===== config.mk =====
export PLATFORM = asap7
export DESIGN_NAME = pipeline_hazard_ctrl
export DESIGN_NICKNAME = d
export VERILOG_FILES = /design/src/rtl/pipeline_hazard_ctrl.sv
export SDC_FILE = /design/constraint.sdc
export NUM_CORES = 1
export LEC_CHECK = 0
export BUFFER_PORTS_ARGS = -buffer_cell BUFx2_ASAP7_75t_R
export CAP_MARGIN = 30
export CORE_MARGIN = 1.5
export CORE_UTILIZATION = 42
export CORNER = BC
export CTS_CLUSTER_DIAMETER = 40
export DETAILED_ROUTE_END_ITERATION = 8
export HOLD_SLACK_MARGIN = 12.0
export PLACE_DENSITY_LB_ADDON = 0.25
export REMOVE_ABC_BUFFERS = 1
export SLEW_MARGIN = 20
export SYNTH_ARGS = -nofsm -noshare
export SYNTH_HDL_FRONTEND = slang
export SYNTH_SLANG_ARGS = --single-unit

===== constraint.sdc =====
# times in ps, capacitances in fF
create_clock -name clk -period 342 [get_ports clk]
set_clock_uncertainty 20 [all_clocks]
set_input_delay 51.3 -clock clk [delete_from_list [all_inputs] [get_ports clk]]
set_output_delay 51.3 -clock clk [all_outputs]
set_load 3 [all_outputs]

===== src/rtl/pipeline_hazard_ctrl.sv =====
// Hazard/stall controller for the five-stage pipeline: load-use bubbles, branch squash window, dmem waits.
// Optional performance counters are built when HAZARD_PERF_CNT_EN is defined.
module pipeline_hazard_ctrl #(
  parameter int unsigned REDIRECT_LAT = 2
) (
  input  logic        clk,
  input  logic        rst_n,
  input  logic        dec_valid,
  input  logic [4:0]  dec_rs1,
  input  logic [4:0]  dec_rs2,
  input  logic        dec_uses_rs1,
  input  logic        dec_uses_rs2,
  input  logic        ex_valid,
  input  logic [4:0]  ex_rd,
  input  logic        ex_is_load,
  input  logic        ex_branch_taken,
  input  logic        mem_req,
  input  logic        mem_ready,
  output logic        stall_if,
  output logic        stall_id,
  output logic        stall_ex,
  output logic        nop_output,
  output logic        flush_if,
  output logic [1:0]  ctrl_state,
  output logic [31:0] stall_cycles,
  output logic [31:0] flush_cycles
);

  typedef enum logic [1:0] {
    RUN      = 2'd0,
    MEM_WAIT = 2'd1,
    FLUSH    = 2'd2,
    BAD      = 2'd3
  } state_t;

  localparam logic [3:0] CNT_LOAD = 4'(REDIRECT_LAT - 1);

  state_t     state_q, state_d;
  logic [3:0] cnt_q, cnt_d;
  logic       luh, mw;
  logic       s_if, s_id, s_ex, s_nop, s_flush;

  assign luh = dec_valid & ex_valid & ex_is_load & (ex_rd != '0) &
               ((dec_uses_rs1 & (dec_rs1 == ex_rd)) | (dec_uses_rs2 & (dec_rs2 == ex_rd)));
  assign mw  = mem_req & ~mem_ready;

  always_ff @(posedge clk or negedge rst_n) begin
    if (!rst_n) begin
      state_q <= RUN;
      cnt_q   <= '0;
    end else begin
      state_q <= state_d;
      cnt_q   <= cnt_d;
    end
  end

  always_comb begin
    state_d = state_q;
    cnt_d   = cnt_q;
    s_if    = 1'b0;
    s_id    = 1'b0;
    s_ex    = 1'b0;
    s_nop   = 1'b0;
    s_flush = 1'b0;
    case (state_q)
      RUN: begin
        if (mw) begin
          s_if    = 1'b1;
          s_id    = 1'b1;
          s_ex    = 1'b1;
          state_d = MEM_WAIT;
        end else if (ex_branch_taken) begin
          s_flush = 1'b1;
          s_nop   = 1'b1;
          cnt_d   = CNT_LOAD;
          if (REDIRECT_LAT > 1) state_d = FLUSH;
        end else if (luh) begin
          s_if  = 1'b1;
          s_id  = 1'b1;
          s_nop = 1'b1;
        end
      end
      MEM_WAIT: begin
        // Branch and load-use are held in the frozen EX stage and re-present in RUN.
        if (mw) begin
          s_if = 1'b1;
          s_id = 1'b1;
          s_ex = 1'b1;
        end else begin
          state_d = RUN;
        end
      end
      FLUSH: begin
        s_flush = 1'b1;
        s_nop   = 1'b1;
        if (mw) begin
          s_if = 1'b1;
          s_id = 1'b1;
          s_ex = 1'b1;
        end else if (cnt_q <= 4'd1) begin
          cnt_d   = '0;
          state_d = RUN;
        end else begin
          cnt_d = cnt_q - 4'd1;
        end
      end
      default: state_d = RUN;
    endcase
  end

  // Outputs are forced low while reset is held, independent of the inputs.
  assign stall_if   = rst_n & s_if;
  assign stall_id   = rst_n & s_id;
  assign stall_ex   = rst_n & s_ex;
  assign nop_output = rst_n & s_nop;
  assign flush_if   = rst_n & s_flush;
  assign ctrl_state = state_q;

`ifdef HAZARD_PERF_CNT_EN
  logic [31:0] stall_cnt_q, flush_cnt_q;

  always_ff @(posedge clk or negedge rst_n) begin
    if (!rst_n) begin
      stall_cnt_q <= '0;
      flush_cnt_q <= '0;
    end else begin
      if (stall_if && (stall_cnt_q != '1)) stall_cnt_q <= stall_cnt_q + 32'd1;
      if (flush_if && (flush_cnt_q != '1)) flush_cnt_q <= flush_cnt_q + 32'd1;
    end
  end

  assign stall_cycles = stall_cnt_q;
  assign flush_cycles = flush_cnt_q;
`else
  assign stall_cycles = '0;
  assign flush_cycles = '0;
`endif

endmodule


==> results of run 1 <==
==> worst max path at each step <==
stage                   from    endpoint  cells past startpoint
6_report       ctrl_state[1]    stall_id                      4
5_1_grt        ctrl_state[1]    stall_if                      4
4_1_cts        ctrl_state[1]    stall_id                      4
3_5_place_dp        ex_rd[4]  nop_output                      6
3_3_place_gp        ex_rd[4]  nop_output                      6
2_1_floorplan       ex_rd[1]    stall_id                      4
==> final cells by class <==
cell class / count / area (um2) / area share, %
multi-input combinational: 46 / 5.44 / 36.6
tie: 70 / 3.06 / 20.6
timing repair buffer: 32 / 2.33 / 15.7
sequential: 6 / 2.27 / 15.3
tap: 40 / 1.17 / 7.84
inverter: 7 / 0.379 / 2.55
clock buffer: 3 / 0.219 / 1.47
==> state kept, by name, indices dropped and copies added, names as in the netlist <==
register	count
ctrl_state	2
cnt_q	4
==> routing by layer <==
metal	track usage, %	vias to the layer above	share of wire [%]
M1	-	362	-
M2	8.50	449	31
M3	8.41	110	38
M4	3.84	51	15
M5	5.22	0	16
M6	0	0	0
M7	0	-	0
==> power by group through the flow <==
stage          clock network, mW  logic, mW  registers [mW]
3_5_place_dp                   0     0.0843          0.0403
6_report                  0.0205     0.0857          0.0398
5_1_grt                   0.0221     0.0892          0.0409
2_1_floorplan                  0     0.0657          0.0385
3_3_place_gp                   0     0.0840          0.0402
4_1_cts                   0.0211     0.0847          0.0399
==> critical path: stages (launching register included) <==
cell,delay [ps]
DFFASRHQNx1,64
AND3x1,29
AND3x1,18
AO21x1,16
BUFx2,18
==> cell families after synthesis <==
logic type	count (synthesis)	synth area share, %
buf+inv	75	41.1
simple gates	20	14.5
compound gates	16	14.4
xor+xnor	10	12.1
flops	6	17.2
other cells	2	0.661
==> repair_timing <==
item	CTS	global route
setup endpoints to repair	0	0
hold buffers	1	0
endpoints found under the hold margin	6	0
==> cells in the final DEF, fill, tap and decap left out, types with 2 or more instances in the layout <==
cell and count:
TIEHIx1 6, BUFx2 35, DFFASRHQNx1 6, AO32x1 4, OAI21x1 2, XNOR2x2 10, AO21x1 3, AND2x2 3
INVx1 4, TIELOx1 64, INVx2 2, OR3x1 3, AND3x1 7, AOI21x1 2, AND4x1 3, OA211x2 2
==> metrics by stage <==
stage / setup slack [ps] / total power, mW / hold WS [ps]
after floorplan: 132 / 0.104 / 14.4
after global placement: 102 / 0.124 / 22.1
after detailed placement: 99.4 / 0.125 / 22.8
after CTS: 97.0 / 0.146 / 14.5
after global routing: 91.8 / 0.152 / 14.4
final: 97.6 / 0.146 / 14.7
==> flow_metrics.py, run 1 <==
metrics = {
    "power_and_ir_drop": {
        "power.share.switching_pct": 49.1,
        "combPwrFrac_pct": 58.7,
        "switching_power_mw": 0.0718,
        "p_int_mw": 0.0743,
        "power.leakage_nw": 6.42,
        "p_clk_share_pct": 14.0,
        "ir_drop_v": 0.00493,
        "power_density_mw_per_mm2": 9820,
        "seqPwrFrac_pct": 27.3,
    },
    "finish": {
        "diodes": 0,
        "nFillCells": 178,
        "fin_util_pct": 49.5,
        "areaGrowthSynthToFinish_pct": 12.3,
        "design_area_um2": 14.9,
        "nets": 191,
        "finalNonFillerCells": 204,
        "drive_above_1_share_pct": 32.9,
    },
    "floorplan": {
        "die_h_um": 8.61,
        "rows": 20,
        "start_util_pct": 44.1,
        "design.die.area_um2": 74.2,
        "core_um2": 30.0,
        "die_w_um": 8.61,
        "ioPinCount": 96,
    },
    "timing": {
        "setup_viol": 0,
        "fmax_mhz": 4090,
        "hold_violations": 0,
        "drv_slew": 0,
        "worst_slew_pin_slew_ps": 66.4,
        "fin_crit_sh_pct": 71.5,
        "period_minus_slack_ps": 244,
        "setup_tns_ps": 0,
        "relSlewSlack_pct": 79.2,
        "rsz0062_at_grt": "false",
    },
    "worst_setup_path": {
        "crit_type": "register to output pin",
        "required_ps": 271,
        "rr_startpoint": "ctrl_state[1]",
        "crit_arrival_ps": 173,
        "rrSetupSlack_ps": 169,
        "reg2reg_to": "cnt_q[2]",
        "cp-start-kind": "register",
        "cp-end-kind": "output pin",
        "reg2reg_depth": 3,
        "worst-path-max-fanout": 10,
    },
    "placed_design": {
        "place_congestion": 0.503,
        "dp_cells": 200,
        "dpl_cell_area_um2": 14.6,
        "port_buffers": 31,
        "hpwlAfterDp_um": 305,
    },
    "clock_tree": {
        "cts_resized": 0,
        "clock_latency_ps": 26,
        "cts_tree": "built",
        "post-cts-setup-buffer-count": 0,
        "cts_inserted_buffers": 3,
        "htreeDepth": 1,
        "path_clk_slew_ps": 9,
        "clockBufferDepth": 2,
        "cts_root_buf": "BUFx2",
        "clock-sinks": 6,
    },
    "yosys": {
        "synthArstFlopShare_pct": 100,
        "synth_top_area_cell": "BUFx2",
        "synth-seq-area-share_pct": 17.2,
        "synth_cell_types": 26,
        "synth_area_leaders": "BUFx2 36%, DFFASRHQNx1 17%, XNOR2x2 12%",
        "ys_warn_count": 1,
        "syn_inst": 129,
        "synth_commonest_cells": "65 x BUFx2, 10 x XNOR2x2, 7 x AND3x1, 6 x DFFASRHQNx1",
        "synth_area_um2": 13.2,
        "synth_seq_cells": 6,
        "synthFlopType": "DFFASRHQNx1",
        "yosysMostFrequentCell": "BUFx2",
        "syn_area_per_cell_um2": 0.103,
        "synth_top_area_share_pct": 35.8,
    },
    "route": {
        "wl_m4_um": 49,
        "wl_m2_um": 102,
        "firstDrtPassIters": 2,
        "wl_per_cell_um": 1.61,
        "ant_nets": 0,
        "wl_m3_um": 124,
        "viasPerCell": 4.76,
        "dr_total_vias": 972,
        "wl_um": 329,
        "first_iter_violations": 15,
        "drc": 0,
    },
    "global_route": {
        "grt_max_degree": 11,
        "grt_overflow": 0,
        "grt_usage_pct": 5.14,
        "grt_pass1_wl_um": 493,
        "grt_pass1_vias": 1022,
    },
    "worst_hold_path": {
        "hold_class": "input port to asynchronous set/reset pin",
    },
    "flow_run": {
        "cap_violations": 0,
    },
    "run_status": {
        "outcome": "finished clean",
    },
}
Note: power is estimated with default switching activity, not from simulation.
==> inputs of run 2 (changes only) <==
--- a/config.mk
+++ b/config.mk
@@ -5,10 +5,11 @@
 export SDC_FILE = /design/constraint.sdc
 export NUM_CORES = 1
 export LEC_CHECK = 0
+export ABC_AREA = 1
 export BUFFER_PORTS_ARGS = -buffer_cell BUFx2_ASAP7_75t_R
 export CAP_MARGIN = 30
 export CORE_MARGIN = 1.5
-export CORE_UTILIZATION = 42
+export CORE_UTILIZATION = 41
 export CORNER = BC
 export CTS_CLUSTER_DIAMETER = 40
 export DETAILED_ROUTE_END_ITERATION = 8
==> constraint.sdc (replaced) <==
# times in ps, capacitances in fF
create_clock -name clk -period 230 [get_ports clk]
set_clock_uncertainty 20 [all_clocks]
set_input_delay 34.5 -clock clk [delete_from_list [all_inputs] [get_ports clk]]
set_output_delay 34.5 -clock clk [all_outputs]
set_load 3 [all_outputs]
==> flow_metrics.py, run 2 <==
metrics = {
    "placed_design": {
        "dpl_cell_area_um2": 16.2,
        "dp_cells": 216,
        "place_congestion": 0.521,
        "dp_slack_ps": 27.6,
        "port_buffers": 31,
        "hpwlAfterDp_um": 299,
    },
    "global_route": {
        "grt_pass1_wl_um": 476,
        "grt_pass1_vias": 1062,
        "grt_max_degree": 7,
        "grt_overflow": 0,
        "grt_usage_pct": 4.73,
    },
    "worst_hold_path": {
        "hold_class": "input port to asynchronous set/reset pin",
    },
    "worst_setup_path": {
        "reg2reg_to": "cnt_q[1]",
        "reg2reg_depth": 5,
        "rr_startpoint": "ctrl_state[0]",
        "cp_num_cells": 6,
        "worstSetupStartpoint": "ctrl_state[0]",
        "crit_end": "stall_id",
        "critical_path_buf_inv_count": 3,
        "cp-start-kind": "register",
        "slowest_stage": "DFFASRHQNx1",
        "rrSetupSlack_ps": 56,
        "required_ps": 176,
        "path_cells": "INVx3, AO21x1, INVx1, OAI21x1, AOI21x1, BUFx2",
        "crit_arrival_ps": 168,
        "cp_top_family": "flip-flops",
        "max_stage_delay_ps": 54,
        "worst-path-max-fanout": 4,
        "crit_type": "register to output pin",
        "cp-end-kind": "output pin",
    },
    "timing": {
        "hold_violations": 0,
        "rsz0062_at_grt": "false",
        "fmax_mhz": 4490,
        "setup_viol": 0,
        "fin_crit_sh_pct": 96.9,
        "drv_slew": 0,
        "hold_ws_ps": 12.3,
        "setup_tns_ps": 0,
        "period_minus_slack_ps": 223,
        "final.setup.worst_slack_ps": 7.06,
        "worst_slew_pin_slew_ps": 38.7,
        "relSlewSlack_pct": 87.9,
    },
    "route": {
        "wl_um": 315,
        "drc": 0,
        "dr_total_vias": 969,
        "ant_nets": 0,
        "firstDrtPassIters": 2,
        "viasPerCell": 4.27,
        "wl_per_cell_um": 1.39,
        "first_iter_violations": 2,
    },
    "clock_tree": {
        "cts_root_buf": "BUFx2",
        "cts_inserted_buffers": 3,
        "clock_latency_ps": 26,
        "htreeDepth": 1,
        "clockBufferDepth": 2,
        "clock-sinks": 6,
        "cts_tree": "built",
        "path_clk_slew_ps": 10,
    },
    "finish": {
        "design_area_um2": 17.0,
        "top_register": "cnt_q",
        "diodes": 0,
        "fin_util_pct": 51.0,
        "largest_reg_flops": 4,
        "mostFrequentLayoutCells": "64 x TIELOx1, 39 x BUFx2, 10 x XNOR2x2, 8 x NAND2x1",
        "drive_above_1_share_pct": 39.5,
        "areaGrowthSynthToFinish_pct": 17.8,
        "nets": 212,
        "final_common_cell": "TIELOx1",
        "finalNonFillerCells": 227,
    },
    "floorplan": {
        "start_util_pct": 43.3,
        "ioPinCount": 96,
        "design.die.area_um2": 79.9,
        "core_um2": 33.4,
        "die_w_um": 8.94,
        "rows": 21,
        "die_h_um": 8.94,
    },
    "yosys": {
        "synth_cell_types": 28,
        "synth_area_leaders": "BUFx2 33%, DFFASRHQNx1 16%, XNOR2x2 11%",
        "synth_top_area_cell": "BUFx2",
        "ys_warn_count": 1,
        "synth-seq-area-share_pct": 15.7,
        "syn_inst": 140,
        "synth_area_um2": 14.4,
        "yosysMostFrequentCell": "BUFx2",
        "syn_area_per_cell_um2": 0.103,
        "synth_top_area_share_pct": 32.8,
        "synthFlopType": "DFFASRHQNx1",
        "synthArstFlopShare_pct": 100,
        "synth_seq_cells": 6,
        "synth_commonest_cells": "65 x BUFx2, 10 x XNOR2x2, 8 x NAND2x1, 6 x DFFASRHQNx1, 6 x INVx1",
    },
    "run_status": {
        "outcome": "finished clean",
    },
    "power_and_ir_drop": {
        "combPwrFrac_pct": 69.9,
        "switching_power_mw": 0.137,
        "seqPwrFrac_pct": 18.9,
        "p_clk_share_pct": 11.2,
        "power.leakage_nw": 8.14,
        "power_density_mw_per_mm2": 16400,
        "ir_drop_v": 0.00743,
        "power.share.switching_pct": 49.3,
        "p_int_mw": 0.141,
        "total_power_mw": 0.278,
    },
    "flow_run": {
        "cap_violations": 0,
    },
}
run 2: worst min-delay path by stage:
stage,cells past startpoint,end
floorplan,0,cnt_q[0]
global placement,1,ctrl_state[1]
detailed placement,1,ctrl_state[1]
CTS,3,ctrl_state[1]
global route,3,ctrl_state[1]
finish,3,ctrl_state[1]
run 2: power by group through the flow:
stage          clock (mW)  sequential [mW]  combinational, mW
6_report           0.0313           0.0526              0.195
5_1_grt            0.0331           0.0533              0.203
4_1_cts            0.0323           0.0526              0.194
3_5_place_dp            0           0.0561              0.178
3_3_place_gp            0           0.0564              0.176
2_1_floorplan           0           0.0551              0.147
run 2: layout make-up:
cell class / instances / area, um2
multi-input cells: 55 / 6.69
clock buffers: 3 / 0.219
tie cells: 70 / 3.06
inverters: 12 / 0.656
well taps: 42 / 1.22
flip-flops and latches: 6 / 2.27
fillers: 177 / 16.4
repair buffers: 39 / 2.89
run 2: kinds of logic after synthesis:
kind of cell              share of synthesized area, %
AOI/OAI and AO/OA                                 13.4
xor gates and xnor gates                          12.2
buffers and inverters                             37.3
DFF                                               15.7
other                                            0.605
and+or+nand+nor                                   20.7
run 2: worst reg2reg max path, stage delays in order, from the launching register on:
cell,delay [ps]
DFFASRHQNx1,53
BUFx3,20
AND3x4,24
NOR2x2,16
OA21x2,19
OAI22x1,8
run 2: repair_timing:
item / 4_1_cts / 5_1_grt
setup buffers: 3 / 0
hold buffers: 5 / 0
endpoints found under the setup margin: 3 / 0
gates resized for setup: 0 / 0
hold endpoints to repair: 8 / 0
run 2: routing by layer:
metal	vias to the layer above	share of wire, %	routed length, um	global-route usage (%)
M1	390	-	-	-
M2	433	33	103	8.23
M3	105	35	109	7.20
M4	41	21	66	5.78
M5	0	11	36	2.83
M6	0	0	0	0
M7	-	0	0	0
==> inputs of run 3 (changes only) <==
==> constraint.sdc (replaced) <==
# times in ps, capacitances in fF
create_clock -name clk -period 230 [get_ports clk]
set_clock_uncertainty 20 [all_clocks]
set_input_delay 34.5 -clock clk [delete_from_list [all_inputs] [get_ports clk]]
set_output_delay 34.5 -clock clk [all_outputs]
set_load 0.5 [all_outputs]
==> flow_metrics.py, run 3 (synthesized netlist as in run 2, its figures left out) <==
metrics = {
    "run_status": {
        "outcome": "finished clean",
    },
    "worst_hold_path": {
        "hold_class": "input port to asynchronous set/reset pin",
    },
    "route": {
        "dr_total_vias": 976,
        "viasPerCell": 4.30,
        "firstDrtPassIters": 2,
        "wl_um": 319,
        "ant_nets": 0,
        "wl_m2_um": 96,
        "wl_per_cell_um": 1.41,
        "wl_m3_um": 115,
        "drc": 0,
        "first_iter_violations": 5,
        "wl_m4_um": 72,
    },
    "worst_setup_path": {
        "worst-path-max-fanout": 5,
        "cp-end-kind": "output pin",
        "rr_startpoint": "ctrl_state[0]",
        "max_stage_delay_ps": 57,
        "cp-start-kind": "register",
        "critical_path_buf_inv_count": 3,
        "slowest_stage": "DFFASRHQNx1",
        "crit_arrival_ps": 167,
        "cp_top_family": "flip-flops",
        "path_cells": "INVx3, AO21x1, INVx1, OAI21x1, AOI21x1, BUFx2",
        "worstSetupStartpoint": "ctrl_state[0]",
        "crit_type": "register to output pin",
        "required_ps": 176,
    },
    "global_route": {
        "grt_max_degree": 7,
        "globalRoutem2Util_pct": 7.64,
        "grt_use_m3_pct": 7.44,
        "busiest_layer": "M2",
        "grt_overflow": 0,
        "grt_usage_pct": 4.63,
        "grt_pass1_wl_um": 465,
        "grtUsagem4_pct": 5.93,
        "grt_pass1_vias": 1041,
    },
    "clock_tree": {
        "cts_inserted_buffers": 3,
        "path_clk_slew_ps": 10,
        "cts_root_buf": "BUFx2",
        "cts_tree": "built",
        "clockBufferDepth": 2,
        "clock-sinks": 6,
        "htreeDepth": 1,
        "cts_resized": 0,
        "clock_latency_ps": 26,
    },
    "timing": {
        "setup_viol": 0,
        "drv_slew": 0,
        "hold_violations": 0,
        "final.setup.worst_slack_ps": 8.47,
        "setup_tns_ps": 0,
        "relSlewSlack_pct": 86.4,
        "fin_crit_sh_pct": 96.3,
        "worst_slew_pin_slew_ps": 43.5,
        "fmax_mhz": 4510,
        "period_minus_slack_ps": 222,
        "rsz0062_at_grt": "false",
    },
    "placed_design": {
        "port_buffers": 31,
        "place_congestion": 0.521,
        "dp_slack_ps": 31.1,
        "hpwlAfterDp_um": 299,
    },
    "finish": {
        "nets": 212,
        "fin_util_pct": 51.0,
        "top_register": "cnt_q",
        "final_common_cell": "TIELOx1",
        "mostFrequentLayoutCells": "64 x TIELOx1, 39 x BUFx2, 10 x XNOR2x2, 8 x NAND2x1",
        "drive_above_1_share_pct": 39.5,
        "diodes": 0,
        "nFillCells": 196,
        "areaGrowthSynthToFinish_pct": 17.8,
        "largest_reg_flops": 4,
    },
    "flow_run": {
        "cap_violations": 0,
    },
    "floorplan": {
        "start_util_pct": 43.3,
        "core_um2": 33.4,
        "design.die.area_um2": 79.9,
        "rows": 21,
        "ioPinCount": 96,
        "die_w_um": 8.94,
        "die_h_um": 8.94,
    },
    "power_and_ir_drop": {
        "power.leakage_nw": 8.14,
        "ir_drop_v": 0.00714,
        "power_density_mw_per_mm2": 14600,
    },
}
## run 3: cell counts in the layout (fill, tap and decap cells not counted)
No cell type changed its count.
## run 3: routing by layer
metal,vias up,share of wire (%)
M7,-,0
M6,0,0
M5,0,11
M4,41,23
M3,107,36
M2,438,30
M1,390,-
## run 3: where the power goes
part           total, mW  internal, mW  switching [mW]  leakage (nW)
clock network     0.0314        0.0173          0.0141         0.130
registers         0.0546        0.0414          0.0132         0.639
logic              0.163        0.0820          0.0809          7.37
total              0.249         0.141           0.108          8.14
## run 3: tightest hold or removal path, cell delays in order
cell and delay (ps):
BUFx2 10, BUFx2 15, BUFx2 21
## run 3: worst paths after layout
kind | end | slack [ps] | cells past startpoint
max | stall_if | 8 | 6
min | ctrl_state[1] | 12 | 3
max reg2reg | cnt_q[1] | 53 | 5
min reg2reg | cnt_q[3] | 20 | 1
max in group asynchronous | cnt_q[3] | 164 | 3
min in group clk | cnt_q[3] | 20 | 1
## run 3: final cells by class
cell class,instances,area [um2],share of cell area (%)
clock buffers,3,0.219,1.29
well taps,42,1.22,7.20
inverters,12,0.656,3.86
repair buffers,39,2.89,17.0
tie cells,70,3.06,18.0
multi-input cells,55,6.69,39.3
flip-flops and latches,6,2.27,13.4
## run 3: repair_timing
item                                    CTS  global route
endpoints found under the hold margin     8             0
hold buffers                              5             0
endpoints found under the setup margin    0             3
setup buffers                             0             3
## run 3: through the flow
| stage | std cells | instance area [um2] | hold WS [ps] | power [mW] |
|---|---|---|---|---|
| after floorplan | 143 | 12.7 | -2.40 | 0.173 |
| after detailed placement | 216 | 16.2 | 19.4 | 0.204 |
| after global placement | 216 | 16.2 | 19.5 | 0.203 |
| after CTS | 224 | 16.8 | 12.4 | 0.240 |
| final | 227 | 17.0 | 12.2 | 0.249 |
| after global routing | 227 | 17.0 | 13.6 | 0.261 |
